## src/rtl/add4_sched.sv

```systemverilog
// add4_sched: round-robin sequencer that pushes two requesters' wide additions
// through one shared 4-bit adder slice, one nibble per cycle, LS nibble first.
// Optional build macro ADD4_SCHED_SUB_EN adds per-request subtract mode
// (a - b via ~b nibbles and a forced initial carry of 1).
module add4_sched #(
  parameter int unsigned NIB = 4
) (
  input  logic               clk,
  input  logic               rst,
  // requester 0
  input  logic               req0_valid,
  output logic               req0_ready,
  input  logic [4*NIB-1:0]   req0_a,
  input  logic [4*NIB-1:0]   req0_b,
  input  logic               req0_cin,
`ifdef ADD4_SCHED_SUB_EN
  input  logic               req0_sub,
`endif
  // requester 1
  input  logic               req1_valid,
  output logic               req1_ready,
  input  logic [4*NIB-1:0]   req1_a,
  input  logic [4*NIB-1:0]   req1_b,
  input  logic               req1_cin,
`ifdef ADD4_SCHED_SUB_EN
  input  logic               req1_sub,
`endif
  // response channel
  output logic               resp_valid,
  input  logic               resp_ready,
  output logic               resp_id,
  output logic [4*NIB-1:0]   resp_sum,
  output logic               resp_cout,
  // shared adder slice
  output logic [3:0]         add_a,
  output logic [3:0]         add_b,
  output logic               add_cin,
  input  logic [3:0]         add_sum,
  input  logic               add_cout
);

  localparam int unsigned W  = 4 * NIB;
  localparam int unsigned KW = (NIB > 1) ? $clog2(NIB) : 1;

  typedef enum logic [1:0] {
    IDLE = 2'd0,
    RUN  = 2'd1,
    DONE = 2'd2
  } state_t;

  state_t          r_state;
  state_t          w_state_nxt;

  logic [W-1:0]    r_a;
  logic [W-1:0]    r_b;
  logic [W-1:0]    r_sum;
  logic            r_carry;
  logic            r_id;
  logic            r_last;
  logic            r_sub;
  logic [KW-1:0]   r_k;

  logic [KW+1:0]   w_base;
  logic [3:0]      w_nib_a;
  logic [3:0]      w_nib_b;
  logic            w_grant;
  logic            w_accept;
  logic            w_last_nib;
  logic            w_sub_sel;
  logic            w_cin_sel;

  // Bit offset of the current nibble and the operand nibbles it selects.
  assign w_base     = {r_k, 2'b00};
  assign w_nib_a    = r_a[w_base +: 4];
  assign w_nib_b    = r_b[w_base +: 4];
  assign w_last_nib = (r_k == KW'(NIB - 1));

`ifdef ADD4_SCHED_SUB_EN
  assign w_sub_sel = w_grant ? req1_sub : req0_sub;
`else
  assign w_sub_sel = 1'b0;
`endif

  // Subtract forces the initial carry to 1 (two's complement of b).
  assign w_cin_sel = w_sub_sel ? 1'b1 : (w_grant ? req1_cin : req0_cin);

  // Grant: sole valid requester wins; on a tie the one not served last wins.
  always_comb begin
    w_grant = 1'b0;
    if (req0_valid && req1_valid) begin
      w_grant = ~r_last;
    end else if (req1_valid) begin
      w_grant = 1'b1;
    end
  end

  // State register.
  always_ff @(posedge clk or posedge rst) begin
    if (rst) begin
      r_state <= IDLE;
    end else begin
      r_state <= w_state_nxt;
    end
  end

  // Next state, handshake readys and adder drive.
  always_comb begin
    w_state_nxt = r_state;
    req0_ready  = 1'b0;
    req1_ready  = 1'b0;
    resp_valid  = 1'b0;
    add_a       = 4'h0;
    add_b       = 4'h0;
    add_cin     = 1'b0;
    w_accept    = 1'b0;
    case (r_state)
      IDLE: begin
        req0_ready = req0_valid && !w_grant;
        req1_ready = req1_valid &&  w_grant;
        w_accept   = req0_ready || req1_ready;
        if (w_accept) begin
          w_state_nxt = RUN;
        end
      end
      RUN: begin
        add_a   = w_nib_a;
        add_b   = r_sub ? ~w_nib_b : w_nib_b;
        add_cin = r_carry;
        if (w_last_nib) begin
          w_state_nxt = DONE;
        end
      end
      DONE: begin
        resp_valid = 1'b1;
        if (resp_ready) begin
          w_state_nxt = IDLE;
        end
      end
      default: begin
        w_state_nxt = IDLE;
      end
    endcase
  end

  // Operand capture, nibble-serial accumulation and last-served tracking.
  always_ff @(posedge clk or posedge rst) begin
    if (rst) begin
      r_a     <= '0;
      r_b     <= '0;
      r_sum   <= '0;
      r_carry <= 1'b0;
      r_id    <= 1'b0;
      r_last  <= 1'b1;
      r_sub   <= 1'b0;
      r_k     <= '0;
    end else if (w_accept) begin
      r_a     <= w_grant ? req1_a : req0_a;
      r_b     <= w_grant ? req1_b : req0_b;
      r_carry <= w_cin_sel;
      r_sub   <= w_sub_sel;
      r_id    <= w_grant;
      r_k     <= '0;
    end else if (r_state == RUN) begin
      r_sum[w_base +: 4] <= add_sum;
      r_carry            <= add_cout;
      r_k                <= w_last_nib ? '0 : (r_k + KW'(1));
    end else if ((r_state == DONE) && resp_ready) begin
      r_last <= r_id;
    end
  end

  // Response fields are held in registers until the next operation overwrites them.
  assign resp_id   = r_id;
  assign resp_sum  = r_sum;
  assign resp_cout = r_carry;

endmodule

```

## config.mk

```make
export PLATFORM = asap7
export DESIGN_NAME = add4_sched
export DESIGN_NICKNAME = d
export VERILOG_FILES = /design/src/rtl/add4_sched.sv
export SDC_FILE = /design/constraint.sdc
export NUM_CORES = 1
export LEC_CHECK = 0
export BUFFER_PORTS_ARGS = -buffer_cell BUFx2_ASAP7_75t_R
export CORE_MARGIN = 3
export CORE_UTILIZATION = 50
export CORNER = TC
export DETAILED_ROUTE_END_ITERATION = 10
export PLACE_DENSITY = 0.78
export SLEW_MARGIN = 10
export SYNTH_ARGS = -nofsm -noshare
export SYNTH_HDL_FRONTEND = slang
export SYNTH_SLANG_ARGS = --single-unit
export TNS_END_PERCENT = 30
```

## constraint.sdc

```tcl
# times in ps, capacitances in fF
create_clock -name clk -period 560 [get_ports clk]
set_input_delay 84 -clock clk [delete_from_list [all_inputs] [get_ports clk]]
set_output_delay 84 -clock clk [all_outputs]
set_load 0.5 [all_outputs]
```

==> flow_summary_export.csv, run 1 <==
group,metric,value,unit
die,fp.coreArea,87.2,sq um
die,ios,106,
synthesis,synth-simple-area-share,15.8,%
die,rows,34,
worst_setup_path,crit_fanout,13,
layout,fillers,487,
synthesis,synth_area_leader_cell,"DFFASRHQNx1",
cts,cts.sinks,55,
placement,io_buffer_count,105,
routing,wl_m4,212,um
synthesis,syn_area_per_cell,0.142,sq um
synthesis,syn_inst,321,
routing,drt_first_pass_iters,4,
timing,setup_tns,0,ps
worst_setup_path,end_kind,"primary output",
die,die_area,241,sq um
synthesis,ys.flop_type,"DFFASRHQNx1",
synthesis,ys_seq_elements,55,
layout,finalNetCount,542,
pwr,clkPwrFrac,8.4,%
die,initial_utilization,52.1,%
pwr,peakVddDrop,3.68,mV
placement,dpl.cell_count,527,
routing,wl_per_cell,2.19,um
layout,drive_gt1_share,42.4,%
worst_setup_path,ff2ff_setup_slack,272,ps
pwr,p_sw_share,37.5,%
cts,cts_buffer_depth,2,
synthesis,synth.top_cell.area_share,45.9,%
routing,first_iter_violations,132,
cts,cts_buffers,5,
pwr,power_frac_comb,54.2,%
cts,postCtsSetupRepairBufs,0,
worst_setup_path,r2r-start,"r_k[0]$_DFFE_PP0P_",
global_routing,top_usage_layer,"M2",
synthesis,synth_fa_ha_area_share,0,%
min_path,worstHoldPathCells,3,
pwr,p_leak,35.9,nW
synthesis,syn_area,45.5,sq um
routing,wl_m3,456,um
routing,num_vias,3487,
global_routing,grt_max_degree,52,
worst_setup_path,r2r_cells,4,
run_status,status,"completed",
min_path,hp-class,"in2reg",
worst_setup_path,worstReg2RegEnd,"resp_sum[3]$_DFFE_PP0P_",
routing,vias_per_cell,6.52,
timing,fmax,2.54,GHz
layout,fin_cells,535,
global_routing,use_m2,11.5,%
pwr,power_density,11700,nW/um^2
placement,finalWeightedCongestion,0.566,
timing,finalCriticalPeriod,394,ps
cts,clk_pin_slew,51,ps
synthesis,synth_most_common_cell,"DFFASRHQNx1",
timing,min_period_over_period,70.3,%
min_path,hold_start,"req1_b[2]",
timing,rsz0062_at_grt,"false",
cts,cts-hold-fix-buffers,0,
layout,syn_to_final_growth,24.7,%
routing,wl_m2,383,um
pwr,p_int,0.000415,W
worst_setup_path,critical_path_arrival,310,ps
timing,relSlewSlack,51.0,%
min_path,min_to,"r_b[2]$_DFFE_PP0P_",
global_routing,first_global_vias,3051,
timing,skew,6.11,ps
timing,worstMarginPinSlew,157,ps
cts,htree_num_levels,2,
cts,clock_latency,59,ps
cts,root_buffer,"BUFx2",
synthesis,seq_area_frac_synth,45.9,%
cts,ctsResizeCount,0,
synthesis,synth_xor_area_share,0,%
layout,antenna_cells,0,
global_routing,grt_overflow,0,
routing,routed_wl,1.17,mm
synthesis,synth_comb_area_leader,"compound AO/OA/AOI/OAI gates",
synthesis,synth_warnings,1,
global_routing,use_m4,4.46,%
die,die_h,15.5,um
timing,hold_viol_final,0,
worst_setup_path,crit_type,"reg2out",
timing,setup_viol,0,
synthesis,yosysUniqueCellTypes,23,
global_routing,track_usage,5.69,%
flow_run,drv_cap,0,
pwr,p_switching,0.000250,W
global_routing,use_m3,8.88,%
routing,drc,0,
synthesis,synth_compound_area_share,30.0,%
worst_setup_path,required,476,ps
pwr,power_frac_seq,37.5,%
cts,cts_tree,"built",
timing,slew_violations,0,
global_routing,grt_pass1_wl,1.75,mm
synthesis,synth_common_cells,"55 x DFFASRHQNx1, 45 x NAND2x1, 40 x INVx1",
worst_setup_path,start_kind,"register",
synthesis,ys_async_sr_fraction,100,%
routing,ant_nets,0,
placement,dp_hpwl,937,um
synthesis,synth_area_leaders,"DFFASRHQNx1 46%, NAND2x1 8.7%, OA22x2 5.5%",
die,die_x,15.5,um
worst max-delay path by stage:
stage | slack [ps] | depth (start not counted) | start | end
final | 166 | 4 | r_k[0]$_DFFE_PP0P_ | add_a[2]
after global routing | 150 | 4 | r_k[0]$_DFFE_PP0P_ | add_b[1]
after floorplan | 265 | 1 | rst | r_last$_DFFE_PP1P_
after detailed placement | 212 | 5 | req0_valid | req1_ready
after CTS | 166 | 4 | r_k[0]$_DFFE_PP0P_ | add_a[0]
after global placement | 214 | 5 | req0_valid | req1_ready
sequential cells by signal, summed over array words and instances (netlist names):
signal     flops
r_a           16
r_b           16
r_k            2
r_last         1
r_state        2
resp_cout      1
resp_id        1
resp_sum      16
placed cells by master, fill, tap and decap left out, types with 2 or more instances in the layout:
cell type    count
AND2x2          20
AND3x1           3
AO21x1          26
AOI21x1         17
AOI22x1         16
BUFx2          111
BUFx3            3
DFFASRHQNx1     55
INVx1           39
INVx2            2
NAND2x1         45
NOR2x1           5
OA211x2         17
OA21x2          23
OA22x2          17
OAI21x1          2
OR3x1            2
OR4x1            3
TIEHIx1         55
through the flow:
stage          instance area (sq um)  hold slack [ps]  worst slack (ps)  util (%)  total power [W]
5_1_grt                         56.7             34.7               150      65.0         0.000695
6_report                        56.7             37.7               166      65.0         0.000665
4_1_cts                         56.7             38.4               166      65.0         0.000668
3_3_place_gp                    56.0             58.6               214      64.1         0.000611
2_1_floorplan                   47.8             56.0               265         -         0.000545
3_5_place_dp                    56.0             59.3               212      64.1         0.000617
cells by family (layout without fill, tap and decap cells):
logic type | after synthesis | after routing
AOI/OAI and AO/OA | 118 | 118
buffers and inverters | 66 | 158
DFF | 55 | 55
other | 1 | 55
and+or+nand+nor | 81 | 81
worst max-delay path: stages, from the launching register on:
cell and delay, ps:
DFFASRHQNx1 96, INVx1 53, OA211x2 58, OA21x2 24
BUFx2 19
final cells by class:
type | count | area [sq um] | area share [%]
sequential | 55 | 20.8 | 36.8
tap | 68 | 1.98 | 3.50
clock buffer | 7 | 0.642 | 1.13
clock inverter | 1 | 0.0875 | 0.154
timing repair buffer | 109 | 8.06 | 14.2
inverter | 41 | 1.82 | 3.22
tie | 55 | 2.41 | 4.24
multi-input combinational | 199 | 20.8 | 36.8
power by group through the flow:
stage          clock [W]  sequential, W  combinational (W)
2_1_floorplan          0       0.000246           0.000298
3_3_place_gp           0       0.000253           0.000358
3_5_place_dp           0       0.000254           0.000363
4_1_cts        0.0000561       0.000249           0.000363
5_1_grt        0.0000598       0.000253           0.000381
6_report       0.0000557       0.000249           0.000360
layer usage:
metal | part of all wire (%) | vias up
M7 | 0 | -
M6 | 0 | 0
M5 | 10 | 2
M4 | 18 | 79
M3 | 39 | 263
M2 | 33 | 1832
M1 | - | 1311
(Power assumes the default switching activity.)
==> run 2: changes to the inputs <==
--- a/config.mk
+++ b/config.mk
@@ -7,7 +7,7 @@
 export LEC_CHECK = 0
 export BUFFER_PORTS_ARGS = -buffer_cell BUFx2_ASAP7_75t_R
 export CORE_MARGIN = 3
-export CORE_UTILIZATION = 50
+export CORE_UTILIZATION = 48
 export CORNER = TC
 export DETAILED_ROUTE_END_ITERATION = 10
 export PLACE_DENSITY = 0.78
==> constraint.sdc (replaced) <==
# times in ps, capacitances in fF
create_clock -name clk -period 360 [get_ports clk]
set_input_delay 54 -clock clk [delete_from_list [all_inputs] [get_ports clk]]
set_output_delay 54 -clock clk [all_outputs]
set_load 0.5 [all_outputs]
==> run 2 against run 1 <==
Compared with the run above: routed wire length up 2.3%; sequential power up 54%; hold slack worse by 30 ps; combinational power up 59%; sequential share of layout area down 0.23 points; non-clock buffer count up 2.
==> flow_summary_export.csv, run 2 (synthesis gave the netlist of run 1 again) <==
group,metric,value,unit
routing,wl_m2,365,um
worst_setup_path,end_kind,"primary output",
pwr,peakVddDrop,4.80,mV
layout,finalNetCount,544,
routing,routed_wl,1.20,mm
timing,rsz0062_at_grt,"false",
worst_setup_path,slowest_delay,64,ps
die,ios,106,
cts,ctsResizeCount,0,
routing,wl_per_cell,2.23,um
layout,layout_commonest_cell,"BUFx2",
pwr,power_density,18300,nW/um^2
cts,clock_latency,61,ps
global_routing,grt_overflow,0,
die,fp.coreArea,91.3,sq um
placement,finalWeightedCongestion,0.541,
worst_setup_path,ff2ff_setup_slack,87,ps
cts,clk_pin_slew,51,ps
timing,fmax,2.94,GHz
worst_setup_path,crit_path_cell_trace,"BUFx3 -> INVx1 -> OA211x2 -> OA21x2 -> BUFx2",
timing,skew,6.11,ps
layout,drive_gt1_share,42.6,%
routing,wl_m3,497,um
worst_setup_path,cpLargestDelayFamily,"buffers and inverters",
routing,drc,0,
global_routing,first_global_vias,3167,
worst_setup_path,start_kind,"register",
die,rows,35,
layout,antenna_cells,0,
worst_setup_path,slowest_stage,"DFFASRHQNx1",
cts,cts.sinks,55,
layout,final_cell_mix,"110 x BUFx2, 55 x DFFASRHQNx1, 55 x TIEHIx1, 45 x NAND2x1, 39 x INVx1",
timing,hold_ws,7.85,ps
timing,relSlewSlack,61.4,%
flow_run,drv_cap,0,
cts,cts_buffers,5,
timing,hold_viol_final,0,
cts,postCtsSetupRepairBufs,0,
worst_setup_path,crit_fanout,13,
global_routing,grt_pass1_wl,1.77,mm
routing,wl_m4,204,um
die,die_x,15.7,um
cts,cts_tree,"built",
timing,finalCriticalPeriod,340,ps
cts,root_buffer,"BUFx2",
timing,slew_violations,0,
timing,setup_tns,0,ps
routing,num_vias,3457,
cts,htree_num_levels,2,
timing,setup_viol,0,
worst_setup_path,required,306,ps
min_path,hp-class,"in2reg",
timing,worstMarginPinSlew,124,ps
routing,first_iter_violations,105,
worst_setup_path,critical_path_arrival,286,ps
placement,dp_hpwl,980,um
die,die_h,15.7,um
timing,min_period_over_period,94.5,%
cts,cts-hold-fix-buffers,0,
run_status,status,"completed",
worst_setup_path,crit_type,"reg2out",
routing,vias_per_cell,6.41,
die,die_area,247,sq um
global_routing,track_usage,5.69,%
die,initial_utilization,49.8,%
cts,cts_buffer_depth,2,
global_routing,grt_max_degree,53,
layout,syn_to_final_growth,25.5,%
pwr,p_leak,36.3,nW
worst_setup_path,path_buf_inv,3,
routing,ant_nets,0,
placement,io_buffer_count,105,
routing,drt_first_pass_iters,3,
run 2: cell count changes in the layout (fill, tap and decap cells not counted):
cell | previous run | this run
BUFx10 | 1 | 0
BUFx2 | 111 | 110
INVx5 | 0 | 1
BUFx8 | 0 | 1
BUFx6f | 1 | 3
run 2: stage by stage:
stage | cell area (sq um) | setup WS [ps] | util, % | total power [W] | std cells
after floorplan | 47.8 | 94.9 | - | 0.000847 | 375
after global placement | 56.3 | 93.2 | 61.6 | 0.000959 | 531
after detailed placement | 56.3 | 94.5 | 61.6 | 0.000966 | 531
after CTS | 57.0 | 18.9 | 62.4 | 0.00105 | 539
after global routing | 57.0 | 6.43 | 62.4 | 0.00109 | 539
final | 57.0 | 19.7 | 62.4 | 0.00104 | 539
run 2: final cells by class:
type | count | area, sq um
well taps | 70 | 2.04
flip-flops and latches | 55 | 20.8
tie cells | 55 | 2.41
inverters | 41 | 1.82
multi-input cells | 199 | 20.8
clock inverters | 2 | 0.190
repair buffers | 111 | 8.35
fillers | 514 | 34.3
clock buffers | 6 | 0.539
run 2: power by group:
part / internal [W] / switching (W)
combinational: 0.000299 / 0.000273
sequential: 0.000320 / 0.0000623
clock: 0.0000270 / 0.0000602
run 2: path summary, 6_finish.rpt:
| kind | from | cells after the start | to |
|---|---|---|---|
| worst min-delay path | req1_b[2] | 3 | r_b[2]$_DFFE_PP0P_ |
| worst max register to register | r_k[1]$_DFFE_PP0P_ | 5 | resp_sum[0]$_DFFE_PP0P_ |
| worst min register to register | r_a[1]$_DFFE_PP0P_ | 1 | r_a[1]$_DFFE_PP0P_ |
| min in group asynchronous | rst | 2 | r_a[10]$_DFFE_PP0P_ |
| max in group asynchronous | rst | 3 | r_b[13]$_DFFE_PP0P_ |
| worst max-delay path | r_k[0]$_DFFE_PP0P_ | 5 | add_a[0] |
run 2: layer usage:
layer	up-vias	track usage, %	share of wire (%)
M2	1794	10.6	30
M3	262	9.89	41
M5	4	3.70	11
M1	1315	-	-
M4	80	4.15	17
M6	2	0	0
M7	-	0	0
run 2: worst register-to-register path: cells and delay by family, from the launching register on:
kind / cells / stage delay (ps)
compound gates: 1 / 24
buf+inv: 2 / 80
flops: 1 / 64
simple gates: 2 / 91
==> run 3: changes to the inputs <==
--- a/config.mk
+++ b/config.mk
@@ -6,11 +6,10 @@
 export NUM_CORES = 1
 export LEC_CHECK = 0
 export BUFFER_PORTS_ARGS = -buffer_cell BUFx2_ASAP7_75t_R
-export CORE_MARGIN = 3
 export CORE_UTILIZATION = 48
 export CORNER = TC
 export DETAILED_ROUTE_END_ITERATION = 10
-export PLACE_DENSITY = 0.78
+export PLACE_DENSITY = 0.89
 export SLEW_MARGIN = 10
 export SYNTH_ARGS = -nofsm -noshare
 export SYNTH_HDL_FRONTEND = slang
==> run 3 against run 2 <==
Compared with the run above: routed wire length down 15%; first-iteration DRC count down 16%; sequential share of layout area up 0.075 points; largest power group unchanged; non-clock buffer count up 1; critical path depth unchanged; fmax up 0.39%; critical path type unchanged; hold slack worse by 0.42 ps; clock skew down 0.49 ps.
==> flow_summary_export.csv, run 3 (synthesis gave the netlist of run 1 again) <==
group,metric,value,unit
timing,slew_violations,0,
timing,setup_viol,0,
placement,finalWeightedCongestion,0.558,
routing,num_vias,3488,
pwr,p_total,0.00103,W
layout,finalNetCount,545,
worst_setup_path,critical_path_arrival,285,ps
layout,drive_gt1_share,42.6,%
layout,syn_to_final_growth,25.2,%
layout,antenna_cells,0,
cts,cts_buffers,5,
min_path,hp-class,"in2async",
layout,multiInputGateArea,20.8,sq um
timing,rsz0062_at_grt,"false",
worst_setup_path,required,306,ps
pwr,p_leak,36.1,nW
worst_setup_path,start_kind,"register",
cts,ctsResizeCount,0,
run_status,status,"completed",
layout,layout_commonest_cell,"BUFx2",
placement,io_buffer_count,105,
flow_run,drv_cap,0,
cts,htree_num_levels,2,
cts,cts_tree,"built",
global_routing,grt_overflow,0,
timing,setup_tns,0,ps
die,die_area,138,sq um
pwr,peakVddDrop,5.33,mV
die,die_h,11.7,um
cts,clk_pin_slew,49,ps
routing,ant_nets,0,
placement,dp_hpwl,811,um
routing,drt_first_pass_iters,4,
worst_setup_path,crit_type,"reg2out",
cts,cts_buffer_depth,2,
global_routing,grt_max_degree,39,
routing,wl_per_cell,1.89,um
routing,routed_wl,1.02,mm
global_routing,grt_pass1_wl,1.61,mm
routing,wl_m3,510,um
timing,skew,5.62,ps
die,rows,35,
die,ios,106,
timing,worstMarginPinSlew,117,ps
cts,root_buffer,"BUFx2",
pwr,power_density,18100,nW/um^2
die,initial_utilization,49.8,%
routing,drc,0,
layout,fin_cells,539,
cts,cts.sinks,55,
layout,register_area,20.8,sq um
placement,dpl.cell_count,532,
layout,final_cell_mix,"110 x BUFx2, 55 x DFFASRHQNx1, 55 x TIEHIx1, 45 x NAND2x1, 39 x INVx1",
layout,final_util,62.3,%
timing,fmax,2.95,GHz
cts,cts-hold-fix-buffers,0,
cts,postCtsSetupRepairBufs,0,
worst_setup_path,slowest_stage,"DFFASRHQNx1",
worst_setup_path,crit_path_cell_trace,"BUFx3 -> NAND2x1 -> OA211x2 -> OA21x2 -> BUFx2",
cts,clock_latency,59,ps
timing,finalCriticalPeriod,339,ps
routing,wl_m4,122,um
global_routing,track_usage,9.16,%
timing,hold_viol_final,0,
timing,relSlewSlack,63.5,%
die,fp.coreArea,91.3,sq um
die,die_x,11.7,um
routing,first_iter_violations,88,
worst_setup_path,slowest_delay,64,ps
worst_setup_path,end_kind,"primary output",
routing,vias_per_cell,6.47,
layout,fillers,496,
routing,wl_m2,323,um
global_routing,first_global_vias,3395,
worst_setup_path,crit_fanout,35,
timing,min_period_over_period,94.2,%
==> run 3: cell types whose count changed in the layout (fill, tap and decap cells not counted) <==
cell,previous run,this run
INVx3,0,1
BUFx6f,3,1
INVx5,1,0
BUFx8,1,0
BUFx10,0,1
BUFx3,3,5
==> run 3: per-stage QoR <==
| step | cell area [sq um] | setup WS (ps) | hold slack (ps) |
|---|---|---|---|
| after floorplan | 47.8 | 94.9 | 56.0 |
| after global placement | 56.4 | 88.3 | 58.1 |
| after detailed placement | 56.4 | 81.9 | 59.3 |
| after CTS | 56.9 | 23.1 | 9.17 |
| after global routing | 56.9 | 12.7 | 5.72 |
| final | 56.9 | 21.0 | 7.43 |
==> run 3: metal layers <==
metal | up-vias | part of all wire, % | track usage [%]
M1 | 1316 | - | -
M2 | 1847 | 32 | 18.8
M3 | 263 | 50 | 18.9
M4 | 62 | 12 | 3.26
M5 | 0 | 6.3 | 3.96
M6 | 0 | 0 | 0
M7 | - | 0 | 0
==> run 3: cell type report <==
class                           count  area share [%]
Tap cell                           70            3.59
Timing Repair Buffer              112            14.8
Multi-Input combinational cell    199            36.6
Sequential cell                    55            36.6
Inverter                           41            3.20
Clock buffer                        5           0.640
Clock inverter                      2           0.282
Tie cell                           55            4.23
==> run 3: worst max-delay path, delay by kind of cell (launching register included) <==
kind | cells | cell delay, ps
DFF | 1 | 64
buffers and inverters | 2 | 71
and+or+nand+nor | 1 | 16
AOI/OAI and AO/OA | 2 | 65
==> run 3: report_power, final <==
part	switching, W	internal, W	leakage [nW]
Combinational	0.000271	0.000299	25.5
Clock	0.0000570	0.0000170	0.520
Sequential	0.0000636	0.000320	10.1
==> run 3: worst paths after layout <==
check,start,endpoint,slack (ps),depth (start not counted)
min in group clk,req0_a[3],r_a[3]$_DFFE_PP0P_,9,3
hold / removal,rst,resp_sum[7]$_DFFE_PP0P_,7,2
setup reg to reg,r_state[1]$_DFFE_PP0P_,r_a[15]$_DFFE_PP0P_,64,5
max in group asynchronous,rst,r_a[14]$_DFFE_PP0P_,258,3
hold reg to reg,r_b[7]$_DFFE_PP0P_,r_b[7]$_DFFE_PP0P_,57,1
setup / recovery,r_k[1]$_DFFE_PP0P_,add_b[1],21,5
